## src/rtl/ps2_key_tx.sv

```systemverilog
// ----------------------------------------------------------------------------
// ps2_key_tx
//
// PS/2 device-side keystroke transmitter. It takes one key request, either a
// digit (0-9) or a WASD direction in the decoder's encoding, and maps it to a
// scan-code-set-2 make code. It then sends that code as an 11-bit PS/2 frame:
// a start bit, eight data bits LSB first, odd parity and a stop bit. When
// SEND_BREAK is set, the break sequence (F0, code) follows, with an idle gap
// between the bytes.
//
// Parameters
//   CLK_DIV     system clocks per PS/2 clock half-period
//   GAP_CYCLES  idle-high cycles between the bytes of one keystroke
//   SEND_BREAK  1: make, F0, make   0: make only
//
// Ports
//   clk           system clock
//   reset_n       asynchronous active-low reset
//   num_valid     numbers carries a key request (wins over dir_valid)
//   numbers       digit code, 0-9 valid, anything else is dropped
//   dir_valid     directions carries a key request
//   directions    001=w 100=a 011=s 010=d, other codes are dropped
//   host_inhibit  host is holding the PS/2 clock low
//   ready         a key request can be accepted this cycle
//   busy          a keystroke is in progress
//   frame_done    one-cycle pulse after each byte's stop bit completes
//   ps2_clk_o     PS/2 clock, idle high (registered)
//   ps2_data_o    PS/2 data, idle high (registered)
// ----------------------------------------------------------------------------
module ps2_key_tx #(
  parameter int CLK_DIV    = 2500,
  parameter int GAP_CYCLES = 5000,
  parameter bit SEND_BREAK = 1'b1
) (
  input  logic       clk,
  input  logic       reset_n,
  input  logic       num_valid,
  input  logic [4:0] numbers,
  input  logic       dir_valid,
  input  logic [2:0] directions,
  input  logic       host_inhibit,
  output logic       ready,
  output logic       busy,
  output logic       frame_done,
  output logic       ps2_clk_o,
  output logic       ps2_data_o
);

  // One timer serves both the half-bit period and the inter-byte gap.
  localparam int TMAX = (CLK_DIV > GAP_CYCLES) ? CLK_DIV : GAP_CYCLES;
  localparam int TW   = $clog2(TMAX + 1);

  localparam logic [TW-1:0] DIV_LAST = TW'(CLK_DIV - 1);
  localparam logic [TW-1:0] GAP_LAST = TW'(GAP_CYCLES - 1);
  localparam logic [TW-1:0] TIMER_ONE = TW'(1);

  localparam logic [3:0] LAST_BIT  = 4'd10;  // stop bit
  localparam logic [3:0] LAST_ABORTABLE_BIT = 4'd9;  // parity bit
  localparam logic [7:0] BREAK_PREFIX = 8'hF0;

  typedef enum logic [1:0] {
    S_IDLE,
    S_BIT_HI,
    S_BIT_LO,
    S_GAP
  } state_t;

  state_t        state_q,      state_d;
  logic [TW-1:0] timer_q,      timer_d;
  logic [3:0]    bit_idx_q,    bit_idx_d;
  logic [1:0]    byte_idx_q,   byte_idx_d;
  logic [7:0]    code_q,       code_d;
  logic          busy_q,       busy_d;
  logic          frame_done_q, frame_done_d;
  logic          ps2_clk_q,    ps2_clk_d;
  logic          ps2_data_q,   ps2_data_d;

  logic       req_ok;
  logic [7:0] req_code;
  logic [7:0] cur_byte;
  logic       last_byte;
  logic [3:0] bit_idx_inc;

  // Line value for frame bit 'idx' of byte 'b':
  // 0 start, 1..8 data LSB first, 9 odd parity, 10 stop.
  function automatic logic frame_bit(input logic [3:0] idx, input logic [7:0] b);
    logic v;
    v = 1'b1;
    if (idx == 4'd0) begin
      v = 1'b0;
    end else if (idx <= 4'd8) begin
      v = b[3'(idx - 4'd1)];
    end else if (idx == 4'd9) begin
      v = ~^b;
    end
    return v;
  endfunction

  // Request decode. num_valid has priority. A request whose selected code is
  // out of range leaves req_ok low, so it is consumed without any effect.
  always_comb begin
    req_ok   = 1'b1;
    req_code = 8'h00;
    if (num_valid) begin
      case (numbers)
        5'd0:    req_code = 8'h45;
        5'd1:    req_code = 8'h16;
        5'd2:    req_code = 8'h1E;
        5'd3:    req_code = 8'h26;
        5'd4:    req_code = 8'h25;
        5'd5:    req_code = 8'h2E;
        5'd6:    req_code = 8'h36;
        5'd7:    req_code = 8'h3D;
        5'd8:    req_code = 8'h3E;
        5'd9:    req_code = 8'h46;
        default: req_ok   = 1'b0;
      endcase
    end else if (dir_valid) begin
      case (directions)
        3'b001:  req_code = 8'h1D;  // w
        3'b100:  req_code = 8'h1C;  // a
        3'b011:  req_code = 8'h1B;  // s
        3'b010:  req_code = 8'h23;  // d
        default: req_ok   = 1'b0;
      endcase
    end else begin
      req_ok = 1'b0;
    end
  end

  // Byte 1 of a break keystroke is the F0 prefix; bytes 0 and 2 are the code.
  assign cur_byte    = (byte_idx_q == 2'd1) ? BREAK_PREFIX : code_q;
  assign last_byte   = !SEND_BREAK || (byte_idx_q == 2'd2);
  assign bit_idx_inc = bit_idx_q + 4'd1;

  assign ready = (state_q == S_IDLE) && !host_inhibit;

  always_comb begin
    state_d      = state_q;
    timer_d      = timer_q;
    bit_idx_d    = bit_idx_q;
    byte_idx_d   = byte_idx_q;
    code_d       = code_q;
    busy_d       = busy_q;
    frame_done_d = 1'b0;
    ps2_clk_d    = ps2_clk_q;
    ps2_data_d   = ps2_data_q;

    case (state_q)
      S_IDLE: begin
        // The start bit goes on the line in the very next cycle.
        if (ready && req_ok) begin
          state_d    = S_BIT_HI;
          timer_d    = '0;
          bit_idx_d  = 4'd0;
          byte_idx_d = 2'd0;
          code_d     = req_code;
          busy_d     = 1'b1;
          ps2_clk_d  = 1'b1;
          ps2_data_d = 1'b0;
        end
      end

      S_BIT_HI: begin
        if (host_inhibit && (bit_idx_q <= LAST_ABORTABLE_BIT)) begin
          // Host took the bus: release both lines and restart this byte
          // from its start bit once the host lets go.
          state_d    = S_GAP;
          timer_d    = '0;
          bit_idx_d  = 4'd0;
          ps2_clk_d  = 1'b1;
          ps2_data_d = 1'b1;
        end else if (timer_q == DIV_LAST) begin
          state_d   = S_BIT_LO;
          timer_d   = '0;
          ps2_clk_d = 1'b0;
        end else begin
          timer_d = timer_q + TIMER_ONE;
        end
      end

      S_BIT_LO: begin
        if (timer_q == DIV_LAST) begin
          timer_d = '0;
          if (bit_idx_q == LAST_BIT) begin
            bit_idx_d    = 4'd0;
            ps2_clk_d    = 1'b1;
            ps2_data_d   = 1'b1;
            frame_done_d = 1'b1;
            if (last_byte) begin
              state_d    = S_IDLE;
              byte_idx_d = 2'd0;
              busy_d     = 1'b0;
            end else begin
              state_d    = S_GAP;
              byte_idx_d = byte_idx_q + 2'd1;
            end
          end else begin
            state_d    = S_BIT_HI;
            bit_idx_d  = bit_idx_inc;
            ps2_clk_d  = 1'b1;
            ps2_data_d = frame_bit(bit_idx_inc, cur_byte);
          end
        end else begin
          timer_d = timer_q + TIMER_ONE;
        end
      end

      S_GAP: begin
        // An inhibiting host holds the gap timer at zero, so the full gap
        // always follows its release.
        if (host_inhibit) begin
          timer_d = '0;
        end else if (timer_q == GAP_LAST) begin
          state_d    = S_BIT_HI;
          timer_d    = '0;
          bit_idx_d  = 4'd0;
          ps2_clk_d  = 1'b1;
          ps2_data_d = 1'b0;
        end else begin
          timer_d = timer_q + TIMER_ONE;
        end
      end

      default: begin
        state_d = S_IDLE;
      end
    endcase
  end

  always_ff @(posedge clk or negedge reset_n) begin
    if (!reset_n) begin
      state_q      <= S_IDLE;
      timer_q      <= '0;
      bit_idx_q    <= 4'd0;
      byte_idx_q   <= 2'd0;
      code_q       <= 8'h00;
      busy_q       <= 1'b0;
      frame_done_q <= 1'b0;
      ps2_clk_q    <= 1'b1;
      ps2_data_q   <= 1'b1;
    end else begin
      state_q      <= state_d;
      timer_q      <= timer_d;
      bit_idx_q    <= bit_idx_d;
      byte_idx_q   <= byte_idx_d;
      code_q       <= code_d;
      busy_q       <= busy_d;
      frame_done_q <= frame_done_d;
      ps2_clk_q    <= ps2_clk_d;
      ps2_data_q   <= ps2_data_d;
    end
  end

  assign busy       = busy_q;
  assign frame_done = frame_done_q;
  assign ps2_clk_o  = ps2_clk_q;
  assign ps2_data_o = ps2_data_q;

endmodule

```

## config.mk

```make
export PLATFORM = ihp-sg13g2
export DESIGN_NAME = ps2_key_tx
export DESIGN_NICKNAME = d
export VERILOG_FILES = /design/src/rtl/ps2_key_tx.sv
export SDC_FILE = /design/constraint.sdc
export NUM_CORES = 1
export LEC_CHECK = 0
export ABC_AREA = 1
export BUFFER_PORTS_ARGS = -buffer_cell sg13g2_buf_2
export CAP_MARGIN = 10
export CORE_MARGIN = 35
export CORE_UTILIZATION = 40
export CTS_CLUSTER_SIZE = 4
export DETAILED_ROUTE_END_ITERATION = 7
export PLACE_DENSITY_LB_ADDON = 0.3
export SLEW_MARGIN = 20
export SYNTH_ARGS = -nofsm -noshare
export SYNTH_HDL_FRONTEND = slang
export SYNTH_SLANG_ARGS = --single-unit
```

## constraint.sdc

```tcl
create_clock -name clk -period 1.35 [get_ports clk]
set_input_delay 0.27 -clock clk [delete_from_list [all_inputs] [get_ports clk]]
set_output_delay 0.27 -clock clk [all_outputs]
set_load 0.005 [all_outputs]
```

==> flow_summary.json, run 1 <==
{
  "synth_cell_type_count": 26,
  "core-area_um2": 9210,
  "cts_made_buffers": 9,
  "muxShareOfSynthArea_pct": 0,
  "yosys.area_share.simple_pct": 37.6,
  "cellPowerDensity_nw_per_um2": 409,
  "ant_nets": 0,
  "drtIter0Drc": 76,
  "cts-root-buf": "buf_4",
  "drv_slew": 0,
  "wl_per_cell_um": 19.4,
  "crit_type": "reg2reg",
  "fin_area_um2": 4390,
  "dpl.hpwl_um": 5530,
  "critPathMaxFanout": 8,
  "first_global_vias": 2191,
  "taps": 0,
  "start_util_pct": 41.3,
  "place_area_um2": 4180,
  "layout.nets": 376,
  "firstDrtPassIters": 4,
  "die_h_um": 168,
  "dp_slack_ns": -0.0212,
  "cp-start-kind": "register",
  "p_leak_nw": 313,
  "cts.clk_slew.worst_paths_ns": 0.04,
  "antennaDiodeCount": 0,
  "grt_max_degree": 9,
  "synth_compound_area_share_pct": 13.2,
  "drc": 0,
  "syn_avg_cell_area_um2": 12.6,
  "relSlewSlack_pct": 91.7,
  "cts_tree": "done",
  "fanout_violations": 0,
  "syn-num-nets": 314,
  "fin_ws_ns": 0.0619,
  "final_cell_mix": "nand2_1 (54), inv_1 (41), nor2_1 (40)",
  "die_w_um": 168,
  "worst_pin_slew_ns": 0.208,
  "drive_above_1_share_pct": 16.3,
  "hold_violations": 0,
  "synth-seq-cells": 32,
  "cts_max_level": 3,
  "outcome": "finished, final reports clean",
  "syn_area_um2": 3800,
  "min_period_over_period_pct": 95.4,
  "finClkSkew_ns": 0.00748,
  "ctsHoldBuffers": 0,
  "ir_worst_vdd_uv": 2420,
  "final_common_cell": "nand2_1",
  "io_buffers": 17,
  "grt_setup_unrepaired": "true",
  "syn_to_final_growth_pct": 15.6,
  "cp_data_arrival_time_ns": 1.38,
  "required_ns": 1.44,
  "cts_sinks": 32,
  "cap_viol_max_count": 0,
  "final_core_util_pct": 47.7,
  "track_usage_pct": 3.42,
  "fin_setup_tns_ns": 0,
  "synth_xor_xnor_area_share_pct": 0.763,
  "ys_seq_area_share_pct": 41.2,
  "grt_first_pass_wirelength_um": 11400,
  "clk_latency_ns": 0.22,
  "num_vias": 2057,
  "clock_path_buffers": 2,
  "vias_per_cell": 5.70,
  "boundaryPins": 18,
  "total_power_mw": 1.80,
  "nFillCells": 584,
  "overflow": 0,
  "rows": 25,
  "ys_warn_count": 1,
  "place_congestion": 0.486,
  "antenna_found_initial": 0,
  "hp-class": "in2reg",
  "wl_um": 7000,
  "syn_inst": 301,
  "die_area_um2": 28100,
  "finalCriticalPeriod_ns": 1.29,
  "setup_viol": 0,
  "fmax_mhz": 776,
  "synth_comb_area_leader": "simple AND/OR/NAND/NOR gates",
  "crit_path_end_kind": "register"
}
cell families (layout without fill, tap and decap cells):
kind of cell	count (synthesis)	count (layout)
buffers and inverters	47	107
DFF	32	32
and+or+nand+nor	167	167
AOI/OAI and AO/OA	53	53
xor gates and xnor gates	2	2
through the flow:
stage          cells  hold WS [ns]
6_report         361         0.265
5_1_grt          361         0.260
4_1_cts          354         0.261
3_5_place_dp     345         0.289
3_3_place_gp     345         0.283
2_1_floorplan    301         0.273
sequential cells by signal, summed over array words and instances, names as in the netlist:
name	count
state_q	2
ps2_clk_o	1
timer_q	13
bit_idx_q	4
ps2_data_o	1
frame_done	1
busy	1
code_q	7
byte_idx_q	2
final cells by class:
| cell class | instances | area (µm²) | area share, % |
|---|---|---|---|
| multi-input cells | 222 | 1990 | 45.3 |
| flip-flops and latches | 32 | 1570 | 35.8 |
| repair buffers | 52 | 441 | 10.0 |
| inverters | 46 | 259 | 5.90 |
| clock buffers | 9 | 131 | 2.97 |
cell usage after synthesis:
cell type / count / area, µm²
a21o_1: 2 / 25.4
a21oi_1: 21 / 191
a221oi_1: 1 / 14.5
a22oi_1: 5 / 54.2
and2_1: 1 / 9.07
and2_2: 1 / 10.9
buf_4: 1 / 14.5
dfrbpq_1: 32 / 1570
inv_1: 41 / 223
inv_2: 5 / 36.3
nand2_1: 54 / 392
nand2_2: 6 / 65.3
nand2b_1: 4 / 36.3
nand3_1: 20 / 181
nand3b_1: 1 / 12.7
nand4_1: 6 / 65.3
nor2_1: 41 / 298
nor2_2: 4 / 43.5
nor2b_1: 3 / 27.2
nor2b_2: 3 / 38.1
nor3_1: 15 / 136
nor3_2: 3 / 49.0
nor4_1: 4 / 43.5
nor4_2: 1 / 21.8
o21ai_1: 24 / 218
xnor2_1: 2 / 29.0
worst max-delay path, cell delays in order (launching register included):
cell,delay (ns)
dfrbpq_2,0.21
nand2_1,0.09
nor4_2,0.16
nand3_1,0.13
and2_2,0.13
nor2_2,0.08
nand2_2,0.07
nor2_2,0.09
buf_8,0.09
nand2_1,0.05
o21ai_1,0.04
worst paths after layout:
kind | start | end | slack (ns) | depth (start not counted)
max in group asynchronous | reset_n | bit_idx_q[0]$_DFFE_PN0P_ | 0.77 | 2
worst min register to register | ps2_clk_o$_DFFE_PN1P_ | ps2_clk_o$_DFFE_PN1P_ | 0.30 | 2
worst min-delay path | num_valid | code_q[5]$_DFFE_PN0P_ | 0.27 | 3
worst max-delay path | timer_q[7]$_DFFE_PN0P_ | bit_idx_q[1]$_DFFE_PN0P_ | 0.06 | 10
min in group asynchronous | reset_n | timer_q[9]$_DFFE_PN0P_ | 0.29 | 1
worst max register to register | timer_q[7]$_DFFE_PN0P_ | bit_idx_q[1]$_DFFE_PN0P_ | 0.06 | 10
power by group:
part | internal (mW) | switching [mW]
Combinational | 0.0419 | 0.0601
Sequential | 1.24 | 0.00815
Clock | 0.243 | 0.208
layer usage:
layer | vias to the layer above | routed length (µm) | track usage (%)
Metal2 | 899 | 3230 | 7.15
Metal1 | 1134 | - | -
Metal5 | - | 0 | 0
Metal4 | 0 | 116 | 0
Metal3 | 24 | 3650 | 6.56
repair_timing:
action,in CTS,in global routing
endpoints found under the setup margin,0,7
endpoints found under the hold margin,0,0
setup buffers,0,7
gates resized for setup,0,8
Note: power is estimated with default switching activity, not from simulation.
==> run 2, diff against run 1 <==
Settings changed: CORE_UTILIZATION 40 to 48.
==> flow_summary.json, run 2 (same netlist as run 1, synthesis figures left out) <==
{
  "p_leak_nw": 204,
  "nFillCells": 426,
  "wl_um": 7100,
  "vias_per_cell": 5.97,
  "required_ns": 1.45,
  "r2r_end": "bit_idx_q[0]$_DFFE_PN0P_",
  "drive_above_1_share_pct": 16.9,
  "fin_area_um2": 4370,
  "largest_reg_flops": 13,
  "cts_max_level": 3,
  "fanout_violations": 0,
  "cts.clk_slew.worst_paths_ns": 0.04,
  "grt_max_degree": 9,
  "start_util_pct": 51.5,
  "overflow": 0,
  "crit_path_end_kind": "register",
  "first_global_vias": 2065,
  "cts-root-buf": "buf_4",
  "top_register": "timer_q",
  "setup_viol": 0,
  "cp-start-kind": "register",
  "hold_violations": 0,
  "drv_slew": 0,
  "io_buffers": 17,
  "outcome": "finished, final reports clean",
  "drtIter0Drc": 125,
  "clk_latency_ns": 0.22,
  "cts_sinks": 32,
  "syn_to_final_growth_pct": 15.0,
  "ant_nets": 0,
  "cts_made_buffers": 9,
  "finClkSkew_ns": 0.00348,
  "r2r_start": "timer_q[3]$_DFFE_PN0P_",
  "ff_latch_area_um2": 1570,
  "crit_type": "reg2reg",
  "cap_viol_max_count": 0,
  "boundaryPins": 18,
  "hp-class": "in2reg",
  "finalCriticalPeriod_ns": 1.33,
  "fin_setup_tns_ns": 0,
  "min_to": "code_q[5]$_DFFE_PN0P_",
  "clock_path_buffers": 2,
  "holdCritStartpoint": "num_valid",
  "layout.nets": 377,
  "die_area_um2": 25300,
  "fmax_mhz": 753,
  "grt_setup_unrepaired": "true",
  "dpl.hpwl_um": 5700,
  "largestRegisters": "timer_q (13), code_q (7), bit_idx_q (4)",
  "final_cell_mix": "nand2_1 (54), nor2_1 (41), inv_1 (39)",
  "die_w_um": 159,
  "antenna_found_initial": 0,
  "core-area_um2": 7380,
  "rows": 22,
  "die_h_um": 159,
  "relSlewSlack_pct": 92.5,
  "final_common_cell": "nand2_1",
  "rr_worst_depth": 10,
  "multi_input_area_um2": 1980,
  "reg2reg_setup_slack_ns": 0.02,
  "drc": 0,
  "place_area_um2": 4150,
  "ir_worst_vdd_uv": 2630,
  "cellPowerDensity_nw_per_um2": 409,
  "antennaDiodeCount": 0,
  "place_congestion": 0.506,
  "min_period_over_period_pct": 98.4,
  "wl_per_cell_um": 19.6,
  "whs_path_depth": 3,
  "critPathMaxFanout": 8,
  "cts_tree": "done",
  "num_vias": 2162,
  "firstDrtPassIters": 5,
  "track_usage_pct": 3.76,
  "ctsHoldBuffers": 0,
  "taps": 0,
  "worst_pin_slew_ns": 0.187,
  "grt_first_pass_wirelength_um": 11300,
  "cp_data_arrival_time_ns": 1.43
}
run 2: timing repair:
action / CTS / global route
setup endpoints to repair: 0 / 8
setup buffers: 0 / 7
resized for setup: 0 / 11
run 2: per-layer routing:
layer | vias up | global-route usage (%) | routed length (µm)
Metal1 | 1142 | - | -
Metal5 | - | 0 | 0
Metal4 | 0 | 0 | 184
Metal2 | 976 | 8.39 | 3520
Metal3 | 44 | 6.79 | 3390
run 2: worst max path at each step:
stage / from / end / cells after the start / slack (ns)
5_1_grt: timer_q[3]$_DFFE_PN0P_ / byte_idx_q[0]$_DFFE_PN0P_ / 11 / -0.04
6_report: timer_q[3]$_DFFE_PN0P_ / bit_idx_q[0]$_DFFE_PN0P_ / 10 / 0.02
2_1_floorplan: dir_valid / bit_idx_q[0]$_DFFE_PN0P_ / 9 / 0.12
3_3_place_gp: numbers[2] / timer_q[3]$_DFFE_PN0P_ / 13 / -0.006
4_1_cts: timer_q[1]$_DFFE_PN0P_ / bit_idx_q[0]$_DFFE_PN0P_ / 10 / 0.04
3_5_place_dp: numbers[2] / timer_q[2]$_DFFE_PN0P_ / 13 / -0.01
run 2: critical path, stage by stage, from the launching register on:
cell,delay (ns)
dfrbpq_1,0.19
inv_1,0.07
nand2_1,0.08
nor4_2,0.14
nand3_1,0.15
and2_2,0.13
nor2_2,0.08
nand2_2,0.07
nor2_2,0.14
buf_2,0.12
o21ai_1,0.05
run 2: per-stage QoR:
stage | hold WS (ns) | power (mW) | utilization, % | setup WS, ns | instances
floorplan | 0.273 | 1.31 | - | 0.119 | 301
global placement | 0.282 | 1.35 | 56.3 | -0.00638 | 346
detailed placement | 0.286 | 1.36 | 56.3 | -0.0145 | 346
CTS | 0.248 | 1.80 | 58.0 | 0.0385 | 355
global route | 0.244 | 1.85 | 59.2 | -0.0406 | 362
finish | 0.257 | 1.79 | 59.2 | 0.0218 | 362
run 2: report_power, final:
part / switching, mW / internal [mW]
Combinational: 0.0613 / 0.0415
Clock: 0.198 / 0.243
Sequential: 0.00839 / 1.24
Total: 0.268 / 1.52
run 2: area by class of cell:
class	instances	area share, %
flip-flops and latches	32	36.0
inverters	46	6.01
multi-input cells	222	45.4
repair buffers	53	9.62
clock buffers	9	2.99
==> run 3, diff against run 2 <==
--- a/config.mk
+++ b/config.mk
@@ -13,4 +13,5 @@
 export CTS_CLUSTER_SIZE = 4
 export DETAILED_ROUTE_END_ITERATION = 7
+export GPL_TIMING_DRIVEN = 0
 export PLACE_DENSITY_LB_ADDON = 0.3
 export SLEW_MARGIN = 20
==> constraint.sdc (replaced) <==
create_clock -name clk -period 1.35 [get_ports clk]
set_input_delay 0.27 -clock clk [delete_from_list [all_inputs] [get_ports clk]]
set_output_delay 0.27 -clock clk [all_outputs]
set_load 0.01 [all_outputs]
==> flow_summary.json, run 3 (same netlist as run 1, synthesis figures left out) <==
{
  "antenna_found_initial": 0,
  "dpl.cell_count": 325,
  "start_util_pct": 51.5,
  "ctsHoldBuffers": 0,
  "crit_type": "reg2reg",
  "finClkSkew_ns": 0.00685,
  "cts_tree": "done",
  "instances_no_fill": 350,
  "clock_path_buffers": 2,
  "grt_first_pass_wirelength_um": 11100,
  "overflow": 0,
  "ant_nets": 0,
  "fin_setup_tns_ns": 0,
  "taps": 0,
  "rows": 22,
  "required_ns": 1.45,
  "track_usage_pct": 3.70,
  "hp-class": "in2reg",
  "fmax_mhz": 754,
  "final_common_cell": "nand2_1",
  "outcome": "finished, final reports clean",
  "finalCriticalPeriod_ns": 1.33,
  "dp_slack_ns": -0.339,
  "p_leak_nw": 203,
  "drc": 0,
  "cellPowerDensity_nw_per_um2": 412,
  "hold_violations": 0,
  "layout.nets": 365,
  "setup_viol": 0,
  "core-area_um2": 7380,
  "relSlewSlack_pct": 90.6,
  "cts_made_buffers": 9,
  "vias_per_cell": 5.93,
  "fin_area_um2": 4350,
  "slowest_delay_ns": 0.24,
  "total_power_mw": 1.79,
  "top_register": "timer_q",
  "cp_data_arrival_time_ns": 1.43,
  "first_global_vias": 1979,
  "cts_max_level": 3,
  "worst_pin_slew_ns": 0.236,
  "largest_reg_flops": 13,
  "clk_latency_ns": 0.22,
  "crit_slowest_cell": "dfrbpq_1",
  "die_w_um": 159,
  "cp-start-kind": "register",
  "min_period_over_period_pct": 98.2,
  "dpl.hpwl_um": 5490,
  "crit_path_end_kind": "register",
  "boundaryPins": 18,
  "final_cell_mix": "nand2_1 (47), inv_1 (39), nor2_1 (38)",
  "die_area_um2": 25300,
  "grt_max_degree": 9,
  "largestRegisters": "timer_q (13), code_q (7), bit_idx_q (4)",
  "wl_per_cell_um": 20.1,
  "syn_to_final_growth_pct": 14.5,
  "drv_slew": 0,
  "cts_sinks": 32,
  "cts-root-buf": "buf_4",
  "place_area_um2": 4010,
  "io_buffers": 17,
  "num_vias": 2075,
  "critPathMaxFanout": 8,
  "drive_above_1_share_pct": 20.6,
  "cts.clk_slew.worst_paths_ns": 0.04,
  "drtIter0Drc": 110,
  "place_congestion": 0.498,
  "worstPathCellList": "nand2_1, nor4_2, nand3_1, and2_2, nor2_2, nand2_2, nor2_2, buf_8, nand2_1, o21ai_1",
  "cap_viol_max_count": 0,
  "fin_ws_ns": 0.0245,
  "ir_worst_vdd_uv": 2810,
  "grt_setup_unrepaired": "true",
  "holdWs_ns": 0.262,
  "antennaDiodeCount": 0,
  "fanout_violations": 0,
  "die_h_um": 159,
  "final_core_util_pct": 59.0,
  "wl_um": 7040,
  "firstDrtPassIters": 4
}
==> run 3: cell count changes in the layout (fill, tap and decap cells not counted), sizes merged <==
cell | before | now
buf | 62 | 50
==> run 3: path summary, 6_finish.rpt <==
path                                             to                    from  cells after the start  slack, ns
max                        bit_idx_q[0]$_DFFE_PN0P_  timer_q[7]$_DFFE_PN0P_                     10       0.02
min                           code_q[5]$_DFFE_PN0P_               num_valid                      3       0.26
max reg2reg                bit_idx_q[0]$_DFFE_PN0P_  timer_q[7]$_DFFE_PN0P_                     10       0.02
min reg2reg                        busy$_DFFE_PN0P_        busy$_DFFE_PN0P_                      2       0.29
max in group asynchronous     code_q[2]$_DFFE_PN0P_                 reset_n                      3       0.61
min in group asynchronous  bit_idx_q[2]$_DFFE_PN0P_                 reset_n                      2       0.41
==> run 3: repair_timing <==
action                                  CTS  global route
pin swaps                                 2            15
setup buffers                             2            14
endpoints found under the setup margin   13            12
resized for setup                         2            23
==> run 3: layout make-up <==
class                           count  area, µm²
Buffer                              1       14.5
Clock buffer                        9        131
Fill cell                         441       3030
Inverter                           46        263
Multi-Input combinational cell    222       2030
Sequential cell                    32       1570
Timing Repair Buffer               40        345
==> run 3: routing by layer <==
layer	global-route usage [%]	wire length [µm]	vias to the layer above
Metal5	0	0	-
Metal4	0	207	0
Metal3	6.55	3330	48
Metal2	8.44	3500	913
Metal1	-	-	1114
==> run 3: power breakdown <==
group / switching [mW] / internal (mW) / total (mW)
combinational: 0.0608 / 0.0391 / 0.0999
sequential: 0.00832 / 1.24 / 1.24
clock: 0.206 / 0.243 / 0.449
==> run 3: critical path: cells and delay by family, from the launching register on <==
family / cells / cell delay, ns
simple gates: 8 / 0.84
buf+inv: 1 / 0.10
flops: 1 / 0.24
compound gates: 1 / 0.04
